$ cat src/rtl/clock_pkg.sv
// Shared types and constants for the decade clock set-mode controller.
// Field limits, the power-on date and the month-length helper live here.
package clock_pkg;

  typedef enum logic [3:0] {
    StInit,
    StRun,
    StSetHour,
    StSetMin,
    StSetSec,
    StSetYear,
    StSetMonth,
    StSetDay,
    StCommit
  } state_e;

  localparam logic [5:0]  SecMax   = 6'd59;
  localparam logic [5:0]  MinMax   = 6'd59;
  localparam logic [4:0]  HourMax  = 5'd23;
  localparam logic [3:0]  MonthMax = 4'd12;
  localparam logic [13:0] YearMax  = 14'd9999;
  localparam logic [3:0]  MonthMin = 4'd1;
  localparam logic [4:0]  DayMin   = 5'd1;

  localparam logic [5:0]  RstSec   = 6'd0;
  localparam logic [5:0]  RstMin   = 6'd0;
  localparam logic [4:0]  RstHour  = 5'd0;
  localparam logic [4:0]  RstDay   = 5'd1;
  localparam logic [3:0]  RstMonth = 4'd1;
  localparam logic [13:0] RstYear  = 14'd2024;

  // Out-of-range months fall back to 31 so a bogus captured month never shrinks the day.
  function automatic logic [4:0] days_in_month(input logic [3:0] month, input logic [13:0] year);
    logic [4:0] dim;
    case (month)
      4'd4, 4'd6, 4'd9, 4'd11: dim = 5'd30;
      4'd2:                    dim = (year[1:0] == 2'b00) ? 5'd29 : 5'd28;
      default:                 dim = 5'd31;
    endcase
    return dim;
  endfunction

  function automatic logic [2:0] field_of(input state_e st);
    logic [2:0] sel;
    case (st)
      StSetHour:  sel = 3'd1;
      StSetMin:   sel = 3'd2;
      StSetSec:   sel = 3'd3;
      StSetYear:  sel = 3'd4;
      StSetMonth: sel = 3'd5;
      StSetDay:   sel = 3'd6;
      default:    sel = 3'd0;
    endcase
    return sel;
  endfunction

endpackage

$ cat src/rtl/clock_set_ctrl_if.sv
// Counter-side bus: live time/date values in, tick enable and parallel load out.
interface clock_set_ctrl_if;

  logic [5:0]  cur_sec;
  logic [5:0]  cur_min;
  logic [4:0]  cur_hour;
  logic [4:0]  cur_day;
  logic [3:0]  cur_month;
  logic [13:0] cur_year;

  logic        tick_en;
  logic        load;
  logic [5:0]  ld_sec;
  logic [5:0]  ld_min;
  logic [4:0]  ld_hour;
  logic [4:0]  ld_day;
  logic [3:0]  ld_month;
  logic [13:0] ld_year;

  modport master (
    input  cur_sec, cur_min, cur_hour, cur_day, cur_month, cur_year,
    output tick_en, load, ld_sec, ld_min, ld_hour, ld_day, ld_month, ld_year
  );

  modport slave (
    output cur_sec, cur_min, cur_hour, cur_day, cur_month, cur_year,
    input  tick_en, load, ld_sec, ld_min, ld_hour, ld_day, ld_month, ld_year
  );

endinterface

$ cat src/rtl/btn_edge_sync.sv
// Two-flop synchronizer followed by a registered rising-edge detector.
// Produces exactly one clk-wide pulse per press; holding the button never repeats.
module btn_edge_sync (
  input  logic clk,
  input  logic rst_n,
  input  logic btn,
  output logic pulse
);

  logic [1:0] sync_q;
  logic       prev_q;

  always_ff @(posedge clk or negedge rst_n) begin
    if (!rst_n) begin
      sync_q <= 2'b00;
      prev_q <= 1'b0;
      pulse  <= 1'b0;
    end else begin
      sync_q <= {sync_q[0], btn};
      prev_q <= sync_q[1];
      pulse  <= sync_q[1] & ~prev_q;
    end
  end

endmodule

$ cat src/rtl/clock_set_ctrl.sv
// Set-mode sequencer for the time/date counter: 1 Hz tick prescaler, two-button field
// editor over shadow registers, and a one-cycle parallel load on commit and after reset.
module clock_set_ctrl
  import clock_pkg::*;
#(
  parameter int unsigned TICK_DIV   = 50_000_000,
  parameter int unsigned BLINK_HALF = 12_500_000
) (
  input  logic                    clk,
  input  logic                    rst_n,
  input  logic                    mode,
  input  logic                    inc,
  clock_set_ctrl_if.master        cnt,
  output logic [2:0]              field_sel,
  output logic                    blink
);

  localparam int unsigned PreW = (TICK_DIV > 1) ? $clog2(TICK_DIV) : 1;
  localparam int unsigned BlkW = (BLINK_HALF > 1) ? $clog2(BLINK_HALF) : 1;
  localparam logic [PreW-1:0] PreLast = PreW'(TICK_DIV - 1);
  localparam logic [BlkW-1:0] BlkLast = BlkW'(BLINK_HALF - 1);

  logic mode_ev;
  logic inc_ev;

  btn_edge_sync u_mode_sync (
    .clk   (clk),
    .rst_n (rst_n),
    .btn   (mode),
    .pulse (mode_ev)
  );

  btn_edge_sync u_inc_sync (
    .clk   (clk),
    .rst_n (rst_n),
    .btn   (inc),
    .pulse (inc_ev)
  );

  state_e          state_q, state_d;
  logic [PreW-1:0] presc_q;
  logic [BlkW-1:0] bcnt_q;
  logic            tick_en_q, load_q;
  logic [5:0]      ld_sec_q, ld_min_q;
  logic [4:0]      ld_hour_q, ld_day_q;
  logic [3:0]      ld_month_q;
  logic [13:0]     ld_year_q;
  logic [4:0]      dim;
  logic            presc_wrap;

  assign dim        = days_in_month(ld_month_q, ld_year_q);
  assign presc_wrap = (presc_q == PreLast);

  always_comb begin
    state_d = state_q;
    case (state_q)
      StInit:     state_d = StRun;
      StRun:      if (mode_ev) state_d = StSetHour;
      StSetHour:  if (mode_ev) state_d = StSetMin;
      StSetMin:   if (mode_ev) state_d = StSetSec;
      StSetSec:   if (mode_ev) state_d = StSetYear;
      StSetYear:  if (mode_ev) state_d = StSetMonth;
      StSetMonth: if (mode_ev) state_d = StSetDay;
      StSetDay:   if (mode_ev) state_d = StCommit;
      StCommit:   state_d = StRun;
      default:    state_d = StInit;
    endcase
  end

  always_ff @(posedge clk or negedge rst_n) begin
    if (!rst_n) begin
      state_q    <= StInit;
      presc_q    <= '0;
      bcnt_q     <= '0;
      tick_en_q  <= 1'b0;
      load_q     <= 1'b0;
      field_sel  <= 3'd0;
      blink      <= 1'b0;
      ld_sec_q   <= RstSec;
      ld_min_q   <= RstMin;
      ld_hour_q  <= RstHour;
      ld_day_q   <= RstDay;
      ld_month_q <= RstMonth;
      ld_year_q  <= RstYear;
    end else begin
      state_q   <= state_d;
      field_sel <= field_of(state_d);
      tick_en_q <= 1'b0;
      load_q    <= (state_q == StInit) || (state_d == StCommit);

      case (state_q)
        StInit: begin
          presc_q    <= '0;
          ld_sec_q   <= RstSec;
          ld_min_q   <= RstMin;
          ld_hour_q  <= RstHour;
          ld_day_q   <= RstDay;
          ld_month_q <= RstMonth;
          ld_year_q  <= RstYear;
        end
        StRun: begin
          if (mode_ev) begin
            presc_q    <= '0;
            ld_sec_q   <= cnt.cur_sec;
            ld_min_q   <= cnt.cur_min;
            ld_hour_q  <= cnt.cur_hour;
            ld_day_q   <= cnt.cur_day;
            ld_month_q <= cnt.cur_month;
            ld_year_q  <= cnt.cur_year;
          end else begin
            presc_q   <= presc_wrap ? '0 : presc_q + PreW'(1);
            tick_en_q <= presc_wrap;
          end
        end
        // The commit cycle is the prescaler's first count so the next tick lands TICK_DIV after load.
        StCommit: begin
          presc_q   <= presc_wrap ? '0 : presc_q + PreW'(1);
          tick_en_q <= presc_wrap;
        end
        StSetHour: begin
          presc_q <= '0;
          if (!mode_ev && inc_ev) ld_hour_q <= (ld_hour_q >= HourMax) ? 5'd0 : ld_hour_q + 5'd1;
        end
        StSetMin: begin
          presc_q <= '0;
          if (!mode_ev && inc_ev) ld_min_q <= (ld_min_q >= MinMax) ? 6'd0 : ld_min_q + 6'd1;
        end
        StSetSec: begin
          presc_q <= '0;
          if (!mode_ev && inc_ev) ld_sec_q <= (ld_sec_q >= SecMax) ? 6'd0 : ld_sec_q + 6'd1;
        end
        StSetYear: begin
          presc_q <= '0;
          if (!mode_ev && inc_ev) ld_year_q <= (ld_year_q >= YearMax) ? 14'd0 : ld_year_q + 14'd1;
        end
        StSetMonth: begin
          presc_q <= '0;
          if (mode_ev) begin
            if (ld_day_q > dim) ld_day_q <= dim;
          end else if (inc_ev) begin
            ld_month_q <= (ld_month_q >= MonthMax) ? MonthMin : ld_month_q + 4'd1;
          end
        end
        StSetDay: begin
          presc_q <= '0;
          if (!mode_ev && inc_ev) ld_day_q <= (ld_day_q >= dim) ? DayMin : ld_day_q + 5'd1;
        end
        default: presc_q <= '0;
      endcase

      if (field_of(state_d) == 3'd0 || state_d != state_q) begin
        blink  <= 1'b0;
        bcnt_q <= '0;
      end else if (bcnt_q == BlkLast) begin
        blink  <= ~blink;
        bcnt_q <= '0;
      end else begin
        bcnt_q <= bcnt_q + BlkW'(1);
      end
    end
  end

  assign cnt.tick_en  = tick_en_q;
  assign cnt.load     = load_q;
  assign cnt.ld_sec   = ld_sec_q;
  assign cnt.ld_min   = ld_min_q;
  assign cnt.ld_hour  = ld_hour_q;
  assign cnt.ld_day   = ld_day_q;
  assign cnt.ld_month = ld_month_q;
  assign cnt.ld_year  = ld_year_q;

endmodule

$ cat src/flat_wrapper.sv
// flat-port wrapper written by rule: the top's interface ports become plain ports
module clock_set_ctrl_flat import clock_pkg::*;
#(
  parameter int unsigned TICK_DIV   = 50_000_000,
  parameter int unsigned BLINK_HALF = 12_500_000
)
  (clk, rst_n, mode, inc, field_sel, blink, cnt_cur_sec, cnt_cur_min, cnt_cur_hour, cnt_cur_day, cnt_cur_month, cnt_cur_year, cnt_tick_en, cnt_load, cnt_ld_sec, cnt_ld_min, cnt_ld_hour, cnt_ld_day, cnt_ld_month, cnt_ld_year);
  clock_set_ctrl_if cnt_i ();
  input  logic clk;
  input  logic rst_n;
  input  logic mode;
  input  logic inc;
  output logic [2:0] field_sel;
  output logic blink;
  input wire logic [$bits(cnt_i.cur_sec)-1:0] cnt_cur_sec;
  input wire logic [$bits(cnt_i.cur_min)-1:0] cnt_cur_min;
  input wire logic [$bits(cnt_i.cur_hour)-1:0] cnt_cur_hour;
  input wire logic [$bits(cnt_i.cur_day)-1:0] cnt_cur_day;
  input wire logic [$bits(cnt_i.cur_month)-1:0] cnt_cur_month;
  input wire logic [$bits(cnt_i.cur_year)-1:0] cnt_cur_year;
  output wire logic [$bits(cnt_i.tick_en)-1:0] cnt_tick_en;
  output wire logic [$bits(cnt_i.load)-1:0] cnt_load;
  output wire logic [$bits(cnt_i.ld_sec)-1:0] cnt_ld_sec;
  output wire logic [$bits(cnt_i.ld_min)-1:0] cnt_ld_min;
  output wire logic [$bits(cnt_i.ld_hour)-1:0] cnt_ld_hour;
  output wire logic [$bits(cnt_i.ld_day)-1:0] cnt_ld_day;
  output wire logic [$bits(cnt_i.ld_month)-1:0] cnt_ld_month;
  output wire logic [$bits(cnt_i.ld_year)-1:0] cnt_ld_year;
  assign cnt_i.cur_sec = cnt_cur_sec;
  assign cnt_i.cur_min = cnt_cur_min;
  assign cnt_i.cur_hour = cnt_cur_hour;
  assign cnt_i.cur_day = cnt_cur_day;
  assign cnt_i.cur_month = cnt_cur_month;
  assign cnt_i.cur_year = cnt_cur_year;
  assign cnt_tick_en = cnt_i.tick_en;
  assign cnt_load = cnt_i.load;
  assign cnt_ld_sec = cnt_i.ld_sec;
  assign cnt_ld_min = cnt_i.ld_min;
  assign cnt_ld_hour = cnt_i.ld_hour;
  assign cnt_ld_day = cnt_i.ld_day;
  assign cnt_ld_month = cnt_i.ld_month;
  assign cnt_ld_year = cnt_i.ld_year;
  clock_set_ctrl #(.TICK_DIV(TICK_DIV), .BLINK_HALF(BLINK_HALF)) u_core (.clk(clk), .rst_n(rst_n), .mode(mode), .inc(inc), .cnt(cnt_i), .field_sel(field_sel), .blink(blink));
endmodule
$ cat config.mk
export PLATFORM = ihp-sg13g2
export DESIGN_NAME = clock_set_ctrl_flat
export DESIGN_NICKNAME = d
export VERILOG_FILES = /design/src/rtl/clock_pkg.sv /design/src/rtl/clock_set_ctrl_if.sv /design/src/rtl/btn_edge_sync.sv /design/src/rtl/clock_set_ctrl.sv /design/src/flat_wrapper.sv
export SDC_FILE = /design/constraint.sdc
export NUM_CORES = 1
export LEC_CHECK = 0
export BUFFER_PORTS_ARGS = -buffer_cell sg13g2_buf_1
export CELL_PAD_IN_SITES_DETAIL_PLACEMENT = 1
export CELL_PAD_IN_SITES_GLOBAL_PLACEMENT = 1
export CORE_UTILIZATION = 41
export DETAILED_ROUTE_END_ITERATION = 7
export GPL_TIMING_DRIVEN = 0
export PLACE_DENSITY = 0.76
export SYNTH_ARGS = -nofsm -noshare
export SYNTH_HDL_FRONTEND = slang
export SYNTH_HIERARCHICAL = 1
export SYNTH_SLANG_ARGS = --single-unit
export TNS_END_PERCENT = 10
$ cat constraint.sdc
create_clock -name clk -period 1.6 [get_ports clk]
set_clock_uncertainty 0.05 [all_clocks]
set_input_delay 0.32 -clock clk [delete_from_list [all_inputs] [get_ports clk]]
set_output_delay 0.32 -clock clk [all_outputs]
set_load 0.02 [all_outputs]
$ cat ihp-sg13g2_excerpts/config.mk
# Some lines of ihp-sg13g2/config.mk
# The design's config.mk overrides what is set with ?=.
export DONT_USE_CELLS += \
sg13g2_lgcp_1 \
sg13g2_sighold \
sg13g2_slgcp_1 \
sg13g2_dfrbp_2
export MIN_ROUTING_LAYER    ?= Metal2
export MAX_ROUTING_LAYER    ?= Metal5
$ cat ihp-sg13g2_excerpts/tech.lef
# Some lines of ihp-sg13g2/lef/sg13g2_tech.lef
LAYER Metal2
  TYPE ROUTING ;
  DIRECTION VERTICAL ;
  PITCH 0.48 ;
  WIDTH 0.20 ;
END Metal2
LAYER Metal3
  TYPE ROUTING ;
  DIRECTION HORIZONTAL ;
  PITCH 0.42 ;
  WIDTH 0.20 ;
END Metal3
LAYER Metal4
  TYPE ROUTING ;
  DIRECTION VERTICAL ;
  PITCH 0.48 ;
  WIDTH 0.20 ;
END Metal4
LAYER Metal5
  TYPE ROUTING ;
  DIRECTION HORIZONTAL ;
  PITCH 0.42 ;
  WIDTH 0.20 ;
END Metal5
# Some lines of ihp-sg13g2/lef/sg13g2_stdcell.lef
SITE CoreSite
  CLASS CORE ;
  SIZE 0.48 BY 3.78 ;
END CoreSite
$ cat ihp-sg13g2_excerpts/setRC.tcl
# Some lines of ihp-sg13g2/setRC.tcl
# Resistance in kohm and capacitance in pF, per um of wire. Final timing uses extracted values instead.
set_layer_rc -layer Metal2 -resistance 2.53519E-03 -capacitance 1.69121E-04
set_layer_rc -layer Metal3 -resistance 1.54329E-03 -capacitance 1.82832E-04
set_layer_rc -layer Metal4 -resistance 6.31424E-04 -capacitance 1.66454E-04
set_layer_rc -layer Metal5 -resistance 6.84051E-04 -capacitance 8.57431E-05
set_wire_rc -signal -resistance 2.07259E-03 -capacitance 1.73072E-04
set_wire_rc -clock -resistance 2.48603E-03 -capacitance 1.44812E-04
$ cat ihp-sg13g2_excerpts/cells.lib
/* Parts of the Liberty data used for synthesis and timing (excerpt, values as in the source).
   Cells: for some kinds of gate, the type with the most instances after synthesis (run 1). It also
   covers part of the worst setup path after synthesis (run 1). Delay tables are given for some arcs
   of that path, cut to the rows and columns near its slews and loads. Everything else is left out.
   */
/* ihp-sg13g2/lib/sg13g2_stdcell_typ_1p20V_25C.lib */
library (sg13g2_stdcell_typ_1p20V_25C) {
  delay_model : table_lookup;
  capacitive_load_unit (1,pf);
  leakage_power_unit : "1pW";
  time_unit : "1ns";
  voltage_unit : "1V";
  input_threshold_pct_fall : 50;
  input_threshold_pct_rise : 50;
  nom_temperature : 25;
  nom_voltage : 1.2;
  output_threshold_pct_fall : 50;
  output_threshold_pct_rise : 50;
  slew_lower_threshold_pct_fall : 20;
  slew_lower_threshold_pct_rise : 20;
  slew_upper_threshold_pct_fall : 80;
  slew_upper_threshold_pct_rise : 80;
  operating_conditions (sg13g2_stdcell_typ_1p20V_25C) {
    process : 1;
    temperature : 25;
    voltage : 1.2;
  }
  lu_table_template (TIMING_DELAY_7x7ds1) {
    variable_1 : input_net_transition;
    variable_2 : total_output_net_capacitance;
  }
  cell (sg13g2_a21oi_2) {
    area : 14.5152;
    pin (Y) {
      direction : "output";
      function : "!((A1*A2)+B1)";
      max_capacitance : 0.6;
      timing () {
        related_pin : "A2";
        timing_sense : negative_unate;
        timing_type : combinational;
        cell_rise (TIMING_DELAY_7x7ds1) {
          index_1 ("0.0186, 0.0966");
          index_2 ("0.001, 0.0468");
          values ( \
            "0.0509954, 0.185723", \
            "0.0785486, 0.218856" \
          );
        }
      }
    }
    pin (A1) {
      direction : "input";
      capacitance : 0.00581304;
      rise_capacitance : 0.00575811;
      fall_capacitance : 0.00586796;
    }
    pin (A2) {
      direction : "input";
      capacitance : 0.00608028;
      rise_capacitance : 0.00617136;
      fall_capacitance : 0.0059892;
    }
    pin (B1) {
      direction : "input";
      capacitance : 0.00564011;
      rise_capacitance : 0.00578165;
      fall_capacitance : 0.00549856;
    }
  }
  cell (sg13g2_and4_1) {
    area : 14.5152;
    pin (X) {
      direction : "output";
      function : "(A*B*C*D)";
      max_capacitance : 0.3;
      timing () {
        related_pin : "B";
        timing_sense : positive_unate;
        timing_type : combinational;
        cell_rise (TIMING_DELAY_7x7ds1) {
          index_1 ("0.0186, 0.0966");
          index_2 ("0.001, 0.0234");
          values ( \
            "0.127583, 0.210797", \
            "0.157046, 0.240545" \
          );
        }
      }
    }
    pin (A) {
      direction : "input";
      capacitance : 0.00236977;
      rise_capacitance : 0.0023564;
      fall_capacitance : 0.00238314;
    }
    pin (B) {
      direction : "input";
      capacitance : 0.00249579;
      rise_capacitance : 0.00253026;
      fall_capacitance : 0.00246131;
    }
    pin (C) {
      direction : "input";
      capacitance : 0.00249119;
      rise_capacitance : 0.00253497;
      fall_capacitance : 0.00244741;
    }
    pin (D) {
      direction : "input";
      capacitance : 0.00249915;
      rise_capacitance : 0.00255237;
      fall_capacitance : 0.00244592;
    }
  }
  cell (sg13g2_buf_8) {
    area : 23.5872;
    pin (X) {
      direction : "output";
      function : "A";
      max_capacitance : 2.4;
      timing () {
        related_pin : "A";
        timing_sense : positive_unate;
        timing_type : combinational;
        cell_rise (TIMING_DELAY_7x7ds1) {
          index_1 ("0.0186, 0.0966");
          index_2 ("0.001, 0.1872, 0.312");
          values ( \
            "0.0558704, 0.128711, 0.172578", \
            "0.0936785, 0.167695, 0.211413" \
          );
        }
      }
    }
    pin (A) {
      direction : "input";
      capacitance : 0.00856578;
      rise_capacitance : 0.00870885;
      fall_capacitance : 0.00842272;
    }
  }
  cell (sg13g2_dfrbpq_1) {
    area : 48.9888;
    cell_leakage_power : 510.516;
    pin (Q) {
      direction : "output";
      function : "IQ";
      max_capacitance : 0.3;
    }
    pin (CLK) {
      direction : "input";
      capacitance : 0.00276968;
      rise_capacitance : 0.00296935;
      fall_capacitance : 0.00253673;
    }
    pin (D) {
      direction : "input";
      capacitance : 0.00141962;
      rise_capacitance : 0.00140953;
      fall_capacitance : 0.00142972;
    }
    pin (RESET_B) {
      direction : "input";
      capacitance : 0.00508666;
      rise_capacitance : 0.00509659;
      fall_capacitance : 0.00507838;
    }
    ff (IQ,IQN) {
      clear : "RESET_B'";
      clocked_on : "CLK";
      next_state : "D";
    }
  }
  cell (sg13g2_nand2_1) {
    area : 7.2576;
    cell_leakage_power : 81.2456;
    pin (Y) {
      direction : "output";
      function : "!(A*B)";
      max_capacitance : 0.3;
    }
    pin (A) {
      direction : "input";
      capacitance : 0.00288593;
      rise_capacitance : 0.00292764;
      fall_capacitance : 0.00284422;
    }
    pin (B) {
      direction : "input";
      capacitance : 0.00297812;
      rise_capacitance : 0.00309603;
      fall_capacitance : 0.0028602;
    }
  }
  cell (sg13g2_nand3_1) {
    area : 9.072;
    pin (Y) {
      direction : "output";
      function : "!(A*B*C)";
      max_capacitance : 0.3;
      timing () {
        related_pin : "B";
        timing_sense : negative_unate;
        timing_type : combinational;
        cell_fall (TIMING_DELAY_7x7ds1) {
          index_1 ("0.0966, 0.174, 0.3294");
          index_2 ("0.001, 0.0234");
          values ( \
            "0.0793009, 0.223065", \
            "0.0964369, 0.254611", \
            "0.119542, 0.308527" \
          );
        }
      }
    }
    pin (A) {
      direction : "input";
      capacitance : 0.00287977;
      rise_capacitance : 0.00291574;
      fall_capacitance : 0.0028438;
    }
    pin (B) {
      direction : "input";
      capacitance : 0.00300949;
      rise_capacitance : 0.00311491;
      fall_capacitance : 0.00290407;
    }
    pin (C) {
      direction : "input";
      capacitance : 0.00297917;
      rise_capacitance : 0.00310025;
      fall_capacitance : 0.00285809;
    }
  }
  cell (sg13g2_nor2_1) {
    area : 7.2576;
    cell_leakage_power : 82.9235;
    pin (Y) {
      direction : "output";
      function : "!(A+B)";
      max_capacitance : 0.3;
    }
    pin (A) {
      direction : "input";
      capacitance : 0.00304068;
      rise_capacitance : 0.00301218;
      fall_capacitance : 0.00306918;
    }
    pin (B) {
      direction : "input";
      capacitance : 0.00291906;
      rise_capacitance : 0.00299277;
      fall_capacitance : 0.00284534;
    }
  }
  cell (sg13g2_nor4_2) {
    area : 21.7728;
    pin (Y) {
      direction : "output";
      function : "!(A+B+C+D)";
      max_capacitance : 0.6;
      timing () {
        related_pin : "B";
        timing_sense : negative_unate;
        timing_type : combinational;
        cell_rise (TIMING_DELAY_7x7ds1) {
          index_1 ("0.174, 0.3294");
          index_2 ("0.001, 0.0468");
          values ( \
            "0.148284, 0.429142", \
            "0.171035, 0.469407" \
          );
        }
      }
    }
    pin (A) {
      direction : "input";
      capacitance : 0.00575888;
      rise_capacitance : 0.00569235;
      fall_capacitance : 0.0058254;
    }
    pin (B) {
      direction : "input";
      capacitance : 0.00571716;
      rise_capacitance : 0.00569981;
      fall_capacitance : 0.0057345;
    }
    pin (C) {
      direction : "input";
      capacitance : 0.00567206;
      rise_capacitance : 0.00570015;
      fall_capacitance : 0.00564397;
    }
    pin (D) {
      direction : "input";
      capacitance : 0.00553397;
      rise_capacitance : 0.00571868;
      fall_capacitance : 0.00534926;
    }
  }
  cell (sg13g2_o21ai_1) {
    area : 9.072;
    cell_leakage_power : 126.64;
    pin (Y) {
      direction : "output";
      function : "!((A1+A2)*B1)";
      max_capacitance : 0.3;
    }
    pin (A1) {
      direction : "input";
      capacitance : 0.00337155;
      rise_capacitance : 0.00346418;
      fall_capacitance : 0.00327892;
    }
    pin (A2) {
      direction : "input";
      capacitance : 0.0033406;
      rise_capacitance : 0.00352754;
      fall_capacitance : 0.00315366;
    }
    pin (B1) {
      direction : "input";
      capacitance : 0.00320963;
      rise_capacitance : 0.00329962;
      fall_capacitance : 0.00311964;
    }
  }
  cell (sg13g2_or3_1) {
    area : 12.7008;
    pin (X) {
      direction : "output";
      function : "(A+B+C)";
      max_capacitance : 0.3;
      timing () {
        related_pin : "C";
        timing_sense : positive_unate;
        timing_type : combinational;
        cell_fall (TIMING_DELAY_7x7ds1) {
          index_1 ("0.0186, 0.0966, 0.174");
          index_2 ("0.001, 0.0234, 0.039");
          values ( \
            "0.11264, 0.18736, 0.225768", \
            "0.141305, 0.216676, 0.254781", \
            "0.164365, 0.241043, 0.27962" \
          );
        }
      }
    }
    pin (A) {
      direction : "input";
      capacitance : 0.00259423;
      rise_capacitance : 0.00260481;
      fall_capacitance : 0.00258366;
    }
    pin (B) {
      direction : "input";
      capacitance : 0.00252763;
      rise_capacitance : 0.00256438;
      fall_capacitance : 0.00249088;
    }
    pin (C) {
      direction : "input";
      capacitance : 0.00240308;
      rise_capacitance : 0.00249939;
      fall_capacitance : 0.00230678;
    }
  }
}
==> Word-level counts from Yosys, hierarchy flattened <==
Index checks and enable logic that the tools add are counted.
{ "word_totals": {"wordCells": 141, "output_inout_bits": 46, "register_bits": 108, "input_bits": 44} }
{ "classes": {"n_mux": 47, "n_bitwise": 5, "n_addsub": 8, "reduce_logical": 22, "n_eq_ne": 33, "n_lt_le_gt_ge": 7} }
{ "op_table": {"columns": ["operator", "count"], "rows": [
  ["26-bit 2-to-1 mux", 2],
  ["26-bit one-hot mux with 2 select lines", 1],
  ["24-bit 2-to-1 mux", 2],
  ["4-bit 2-to-1 mux", 11],
  ["14-bit 2-to-1 mux", 3],
  ["14-bit one-hot mux with 3 select lines", 1],
  ["4-bit by 3-bit == test with 1-bit output, second input constant", 10],
  ["5-bit 2-to-1 mux", 8],
  ["6-bit 2-to-1 mux", 6],
  ["6-bit one-hot mux with 3 select lines", 2],
  ["4-bit one-hot mux with 8 select lines", 1],
  ["26-bit by 1-bit adder with 26-bit output, second input constant", 1],
  ["26-bit == test, second input constant", 1],
  ["24-bit by 1-bit adder with 24-bit output, second input constant", 1],
  ["24-bit == test, second input constant", 1],
  ["4-bit by 2-bit == test with 1-bit output, second input constant", 5],
  ["5-bit one-hot mux with 4 select lines", 1],
  ["3-bit one-hot mux with 6 select lines", 1],
  ["4-bit == test, second input constant", 4],
  ["5-bit one-hot mux with 3 select lines", 1],
  ["3-bit nonzero test", 5],
  ["14-bit by 1-bit adder with 14-bit output, second input constant", 1],
  ["14-bit greater-or-equal comparator, second input constant", 1],
  ["6-bit by 1-bit adder with 6-bit output, second input constant", 2],
  ["30 further kinds", 50]
]} }

==> Logic depth before layout (Yosys ltp) <==
Gate-level depths: netlist (run 1).
{ "depth": {"word_depth": 8, "ltp_mapped": 10, "ltp_nobuf": 6} }

==> By module <==
Netlist (run 1), hierarchy kept.
{ "by_module_without_submodules": {"columns": ["mod", "area_each_um2", "instances", "cells_per_inst", "seq_area_each_um2"], "rows": [
  ["clock_set_ctrl", 10270.6, 1, 679, 4898.9],
  ["btn_edge_sync", 208.7, 2, 5, 196.0]
]} }

==> Worst setup path before layout (run 1) <==
Ideal clock, no wire load.
{ "synth_timing": {"path_kind": "register to register", "startpoint": "register u_core.bcnt_q[0]", "endpoint": "register u_core.bcnt_q[20]", "path_stages_with_launch": 8, "path_buffers": 1, "period_less_slack_ns": 1.567, "setup_slack_ns": 0.033, "required_ns": 1.429, "arrival_ns": 1.396, "setup_ns": 0.121, "cell_sequence": "dfrbpq_1 and4_1 buf_8 nand4_1 nor4_2 nand3_1 or3_1 a21oi_2"} }
{ "synth_between": {"elab_chain_cells": 3, "word_cells_on_any_way": 4, "classes_between": "1 x add/sub; 1 x eq/ne; 2 x mux"} }
{ "synth_lines": {"columns": ["item", "line_no", "text"], "rows": [
  ["start: declaration", "clock_set_ctrl.sv:42", "logic [BlkW-1:0] bcnt_q;"],
  ["start signal: assignment", "clock_set_ctrl.sv:158", "bcnt_q <= bcnt_q + BlkW'(1);"],
  ["24-bit by 1-bit adder with 24-bit output / 24-bit == test (equally long branches)", "clock_set_ctrl.sv:158, clock_set_ctrl.sv:154", null],
  ["24-bit 2-to-1 mux *", "clock_set_ctrl.sv:154", "end else if (bcnt_q == BlkLast) begin"],
  ["24-bit 2-to-1 mux *", "clock_set_ctrl.sv:151", "if (field_of(state_d) == 3'd0 || state_d != state_q) begin"]
]} }
Mark *: on every way between the ends. The rest lies on a longest branch, timed or not.
A chain may end at the register's enable or synchronous reset.

==> Worst setup path in the final report (run 1) <==
Same ends and word-level chain as after synthesis.

==> Use of the excerpt's cells after synthesis (run 1) <==
{ "synth_cell_usage": {"columns": ["cell", "count", "total_area_um2"], "rows": [
  ["dfrbpq_1", 108, 5290.8],
  ["nor2_1", 91, 660.4],
  ["o21ai_1", 67, 607.8],
  ["nand2_1", 53, 384.7],
  ["nand3_1", 26, 235.9],
  ["and4_1", 5, 72.6],
  ["or3_1", 5, 63.5],
  ["buf_8", 1, 23.6],
  ["nor4_2", 1, 21.8],
  ["a21oi_2", 1, 14.5],
  ["types not in the excerpt (21)", 331, 3312.4],
  ["total", 689, 10687.9]
]} }

==> Slew, load and delay along the worst setup path after synthesis (run 1) <==
Ideal clock, no wire load.
{ "synth_path_start": {"path_kind": "register to register", "launch_clock_arrival_ns": 0.0000} }
{ "synth_path_arcs": {"columns": ["cell", "pins", "edges", "in_slew_ns", "output_load_pF", "arc_delay_ns", "t_out_ns"], "rows": [
  ["dfrbpq_1", "CLK -> Q", "rise -> rise", 0.0000, 0.0169, 0.1935, 0.1935],
  ["and4_1", "B -> X", "rise -> rise", 0.0780, 0.0087, 0.1788, 0.3722],
  ["buf_8", "A -> X", "rise -> rise", 0.0610, 0.0139, 0.0815, 0.4537],
  ["nand4_1", "D -> Y", "rise -> fall", 0.0226, 0.0136, 0.1848, 0.6385],
  ["nor4_2", "B -> Y", "fall -> rise", 0.1858, 0.0298, 0.3278, 0.9663],
  ["nand3_1", "B -> Y", "rise -> fall", 0.3114, 0.0105, 0.1956, 1.1620],
  ["or3_1", "C -> X", "fall -> fall", 0.1445, 0.0060, 0.1726, 1.3345],
  ["a21oi_2", "A2 -> Y", "fall -> rise", 0.0450, 0.0014, 0.0616, 1.3960]
]} }
{ "synth_path_end": {"arrival_ns": 1.3960, "required_ns": 1.4286, "setup_slack_ns": 0.0325} }

==> reports/results.ini, run 1 <==
[sta]
maxSlewHeadroom=0.851
tns_ns=0
drv_slew=0
rsz0062_at_grt=yes
setup_viol_count_final=0
fin_crit_sh=0.975
fmax_ghz=0.641
drv_fanout=1
fin_crit_ns=1.56
tightest_slew_ns=0.373
hold_violations=0

[drt]
via_count=5431
drcViolationCount=0
ant_nets=0
drt-total-wl_um=23900
wl_metal4_um=535
wl_metal3_um=9920
wl_per_cell_um=28.0
dr.pass1.iters=4
vias_per_cell=6.34
dr.first_iter.drc_count=278
wl_metal2_um=13500

[layout]
fin_util=0.496
drive_gt1_frac=0.0654
fin_nets=898
syn2layout_area_growth_pct=18.4
n_antenna_cell=0

[cts]
cts_tree=done
insertion_delay_ns=0.30
clkTransAtPathRegs_ns=0.03
h-tree-depth=4
root_buffer=buf_8
cts_buffers=17
cts_buffer_depth=2
cts_num_sinks=108

[yosys]
yosys.cell_types.count=31
synth_ff_type=dfrbpq_1
syn_inst=689
synth_nets=733
seq_area_frac_synth=0.495
ys_warn_count=6
synth-seq-cells=108
syn_area_um2=10700
postSynthAreaPerCell_um2=15.5

[status]
status=finished, violations left
violations=fanout limit

[worst_hold_path]
hold_path_depth=1
min_path_type=in2reg

[worst_setup_path]
worst_ep_arrival_time_ns=1.69
crit_path_end_kind=flip-flop
cp_max_fo=6
reg2reg_slack_ns=0.04
required_ns=1.73
start_kind=flip-flop
criticalPathCategory=reg2reg
worstRegToRegCells=8

[power_and_ir_drop]
peakVddDrop_v=0.0123
power_frac_comb=0.283
powerDensity_nw_per_um2=781
p_clk_frac=0.231
p_seq_frac=0.486
leakagePower_uw=0.779
switchingPower_uw=2960
p_int_uw=6920
finalPower_uw=9880
switching_share=0.300

[floorplan]
tap-cell-count=0
dieArea_um2=38600
die_y_um=196
core_area_um2=25500
die-width_um=196
rows=42
io_pins=90
initial_utilization=0.419

[placement]
gp_congestion=0.552
port_buffers=89
hpwl_um=18600

[global_route]
grt_pass1_vias=5598
gr-total-overflow=0
antenna_found_initial=0
grt_max_degree=17
grt_pass1_wl_um=37700
grt_usage=0.0831

[job]
max_cap_viol_count=0

==> cell usage after synthesis (2+ instances only) <==
| library cell | number | area, µm² |
|---|---|---|
| or4_1 | 2 | 29.0 |
| or2_1 | 11 | 99.8 |
| a22oi_1 | 19 | 206 |
| nor3_1 | 21 | 191 |
| nor4_1 | 8 | 87.1 |
| o21ai_1 | 67 | 608 |
| nor2b_2 | 2 | 25.4 |
| a221oi_1 | 9 | 131 |
| buf_1 | 40 | 290 |
| nand4_1 | 18 | 196 |
| and2_1 | 14 | 127 |
| inv_1 | 38 | 207 |
| xnor2_1 | 16 | 232 |
| nand2_1 | 53 | 385 |
| nor2b_1 | 20 | 181 |
| nand2b_1 | 10 | 90.7 |
| or3_1 | 5 | 63.5 |
| a21o_1 | 12 | 152 |
| nor2_1 | 91 | 660 |
| and3_1 | 9 | 114 |
| nand3_1 | 26 | 236 |
| and4_1 | 5 | 72.6 |
| nand3b_1 | 3 | 38.1 |
| dfrbpq_1 | 108 | 5290 |
| mux2_1 | 2 | 36.3 |
| xor2_1 | 33 | 479 |
| a21oi_1 | 43 | 390 |
==> per-stage QoR <==
stage               std cells  setup WS (ns)  instance area (µm²)  hold slack (ns)
finish                    856         0.0401                12700           0.0525
global route              856        -0.0377                12700           0.0265
CTS                       848       0.000549                12500           0.0342
detailed placement        822         -0.572                11700            0.139
global placement          778          -1.64                11300            0.137
floorplan                 689         0.0325                10700            0.134
==> cell families after synthesis <==
family          Yosys count  share of synthesized area
compound gates          151                      0.140
buf+inv                  80                     0.0496
flops                   108                      0.495
simple gates            299                      0.245
xor+xnor                 49                     0.0665
mux                       2                    0.00340
==> power by group through the flow <==
stage | clock network (µW) | registers, µW | logic, µW
after global placement | 0 | 4810 | 2490
after floorplan | 0 | 4900 | 1550
after CTS | 2330 | 4790 | 2770
final | 2280 | 4810 | 2800
after global routing | 2410 | 4870 | 3100
after detailed placement | 0 | 4810 | 2710
==> placed cells by master (no fill, tap or decap), types with 11 or more instances in the layout <==
cell type  netlist  layout
buf_1           40     164
dfrbpq_1       108     104
nor2_1          91      89
o21ai_1         67      67
nand2_1         53      51
a21oi_1         43      43
inv_1           38      42
xor2_1          33      33
nand3_1         26      26
nor3_1          21      21
nor2b_1         20      20
a22oi_1         19      19
nand4_1         18      18
buf_16           0      16
xnor2_1         16      16
buf_2            1      15
and2_1          14      14
a21o_1          12      12
or2_1           11      11
==> final cells by class <==
class                   instances  area, µm²
plain buffers                  38        301
repair buffers                150       1170
inverters                      38        207
multi-input cells             501       4900
fillers                      1794      12900
flip-flops and latches        108       5300
clock buffers                  17        749
clock inverters                 4       21.8
==> what timing repair did <==
| action | 4_1_cts | 5_1_grt |
|---|---|---|
| setup buffers | 6 | 11 |
| setup endpoints to repair | 53 | 54 |
| pin swaps | 4 | 6 |
| hold buffers | 0 | 0 |
| gates resized for setup | 18 | 20 |
==> critical path, stage by stage (launching register included) <==
cell and delay, ns:
dfrbpq_2 0.21, and4_1 0.18, buf_8 0.09, nand4_1 0.17, nor4_2 0.18, buf_2 0.15, nand3_1 0.16, o21ai_1 0.18
a21oi_2 0.08
==> final timing paths <==
check	start	to
worst max-delay path	u_core/bcnt_q[0]	u_core/bcnt_q[20]
worst min-delay path	mode	u_core/u_mode_sync/sync_q[0]
worst max register to register	u_core/bcnt_q[0]	u_core/bcnt_q[20]
worst min register to register	u_core/u_mode_sync/sync_q[0]	u_core/u_mode_sync/sync_q[1]
max in group asynchronous	rst_n	u_core/bcnt_q[22]
min in group asynchronous	rst_n	u_core/cnt.ld_year[2]
==> metal layers <==
metal,vias up,global-route usage,part of all wire
Metal4,0,0,0.022
Metal2,2568,0.224,0.56
Metal3,88,0.120,0.41
Metal1,2775,-,-
Metal5,-,0,0
==> sequential cells by signal, indices dropped and copies added, names as in the netlist <==
signal                     cells
u_core/u_mode_sync/sync_q      2
u_core/state_q                 4
u_core/u_inc_sync/sync_q       2
u_core/u_mode_sync/prev_q      1
u_core/u_mode_sync/pulse       1
u_core/cnt.tick_en             1
u_core/cnt.load                1
u_core/field_sel               3
u_core/presc_q                26
u_core/cnt.ld_year            14
u_core/bcnt_q                 24
u_core/u_inc_sync/pulse        1
u_core/u_inc_sync/prev_q       1
u_core/cnt.ld_sec              6
u_core/cnt.ld_hour             5
u_core/blink                   1
u_core/cnt.ld_min              6
u_core/cnt.ld_month            4
u_core/cnt.ld_day              5
(Power assumes the default switching activity.)
==> inputs of run 2 (changes only) <==
- BUFFER_PORTS_ARGS: -buffer_cell sg13g2_buf_1 -> not set
- CORE_UTILIZATION: 41 -> 45
- DONT_BUFFER_PORTS: not set -> 1
- HOLD_SLACK_MARGIN: not set -> 0.05
==> run 2 against run 1 <==
Effect of this change:
- the flow still finishes with violations (fanout limit)
- setup slack better by 0.015 ns
- maximum frequency is 0.95% higher
- register-to-register slack hardly changed
- count of clock-buffer cells in the layout stayed put
- sequential power is 4.6% higher
- sequential share of layout area is 2.2 points higher
- cell count is 12% lower
- critical path depth stayed put
- routed wire length is 8.5% lower
- highest routed layer unchanged
==> reports/results.ini, run 2 (synthesis gave the netlist of run 1 again) <==
[floorplan]
core_area_um2=23200
die_y_um=189
tap-cell-count=0
rows=40
dieArea_um2=35800
io_pins=90
initial_utilization=0.460
die-width_um=189

[sta]
hold_violations=0
drv_fanout=1
tns_ns=0
fin_crit_ns=1.55
postLayoutSetupSlackWorst_ns=0.0549
maxSlewHeadroom=0.868
drv_slew=0
setup_viol_count_final=0
fmax_ghz=0.647
rsz0062_at_grt=yes
tightest_slew_ns=0.331
fin_crit_sh=0.966

[worst_setup_path]
cp_max_fo=5
slowest_delay_ns=0.19
required_ns=1.74
setup.worst_path.start=u_core/bcnt_q[3]
crit_path_end_kind=flip-flop
criticalPathCategory=reg2reg
path_buf_inv=2
critPathTopFamily=simple AND/OR/NAND/NOR gates
cp_slowest_cell=dfrbpq_2
start_kind=flip-flop
timing.rr.start=u_core/bcnt_q[3]
cp_cell_sequence=and4_1 -> buf_8 -> nand4_1 -> nor4_2 -> buf_2 -> nand3_1 -> o21ai_1 -> a21oi_2
worst_ep_arrival_time_ns=1.68
reg2reg_slack_ns=0.05

[cts]
h-tree-depth=4
cts_tree=done
cts_buffer_depth=2
clkTransAtPathRegs_ns=0.03
root_buffer=buf_8
insertion_delay_ns=0.30
cts_buffers=17
cts_num_sinks=108

[drt]
ant_nets=0
via_count=5091
dr.pass1.iters=4
wl_per_cell_um=28.9
dr.first_iter.drc_count=290
drcViolationCount=0
drt-total-wl_um=21900
vias_per_cell=6.73

[status]
status=finished, violations left
violations=fanout limit

[placement]
gp_congestion=0.550
port_buffers=0
place_ws_ns=-0.638
placed_area_um2=10900
hpwl_um=15900

[power_and_ir_drop]
p_int_uw=6850
power_frac_comb=0.248
peakVddDrop_v=0.0122
p_seq_frac=0.517
finalPower_uw=9730
switching_share=0.296
switchingPower_uw=2880
p_clk_frac=0.235
leakagePower_uw=0.687
powerDensity_nw_per_um2=810

[global_route]
gr-total-overflow=0
grt_max_degree=109
grt_pass1_wl_um=34200
grt_pass1_vias=5204
grt_usage=0.0818
antenna_found_initial=0

[layout]
mostFrequentLayoutCells=104 x dfrbpq_1, 89 x nor2_1, 67 x o21ai_1
final_common_cell=dfrbpq_1
n_antenna_cell=0
regMostFlops=u_core/presc_q
drive_gt1_frac=0.0806
largest_register_ffs=26
syn2layout_area_growth_pct=12.4
final_area_um2=12000
fin_nets=799
nFillCells=1573

[job]
max_cap_viol_count=0

[worst_hold_path]
min_path_type=in2async

==> run 2: cell types whose count changed in the layout (fill, tap and decap cells not counted), moves of 2 or more <==
cell and change:
buf_1 -102, dlygate4sd3_1 +2, buf_2 -2, buf_8 +2
==> run 2: metrics by stage <==
stage          cells  hold slack (ns)   util
3_3_place_gp     689            0.139  0.460
5_1_grt          757           0.0671  0.517
6_report         757           0.0690  0.517
2_1_floorplan    689            0.134      -
3_5_place_dp     715            0.138  0.468
4_1_cts          744           0.0744  0.508
==> run 2: repair_timing <==
item                                    CTS  global route
endpoints found under the hold margin     2             0
setup buffers                             6            17
gates resized for setup                  23            29
endpoints found under the setup margin   56            60
hold buffers                              2             0
pin swaps                                 5             8
==> run 2: metal layers <==
layer	track usage	wire length [µm]
Metal5	0	0
Metal4	0	459
Metal3	0.123	9150
Metal2	0.215	12300
==> run 2: worst register-to-register path: stages (launching register included) <==
cell and delay [ns]:
dfrbpq_2 0.19, and4_1 0.18, buf_8 0.09, nand4_1 0.15, nor4_2 0.19, buf_2 0.15
nand3_1 0.17, o21ai_1 0.19, a21oi_2 0.08
==> run 2: path summary, 6_finish.rpt <==
kind | endpoint | depth (start not counted)
worst max register to register | u_core/bcnt_q[20] | 8
worst min register to register | u_core/u_mode_sync/sync_q[1] | 0
worst max-delay path | u_core/bcnt_q[20] | 8
worst min-delay path | u_core/cnt.ld_year[6] | 0
max in group asynchronous | u_core/cnt.ld_day[1] | 0
min in group clk | u_core/cnt.ld_min[5] | 2
==> run 2: power by group through the flow <==
stage	logic [µW]	clock network (µW)	registers (µW)
global placement	1960	0	5050
floorplan	1550	0	4900
finish	2410	2280	5030
detailed placement	2180	0	5070
CTS	2280	2330	5030
global route	2680	2430	5110
==> run 2: area by class of cell <==
cell class	instances	area, µm²	share of cell area
Sequential cell	108	5300	0.441
Multi-Input combinational cell	501	4930	0.410
Buffer	38	318	0.0264
Timing Repair Buffer	51	494	0.0411
Inverter	38	207	0.0172
Clock inverter	4	21.8	0.00181
Clock buffer	17	749	0.0624
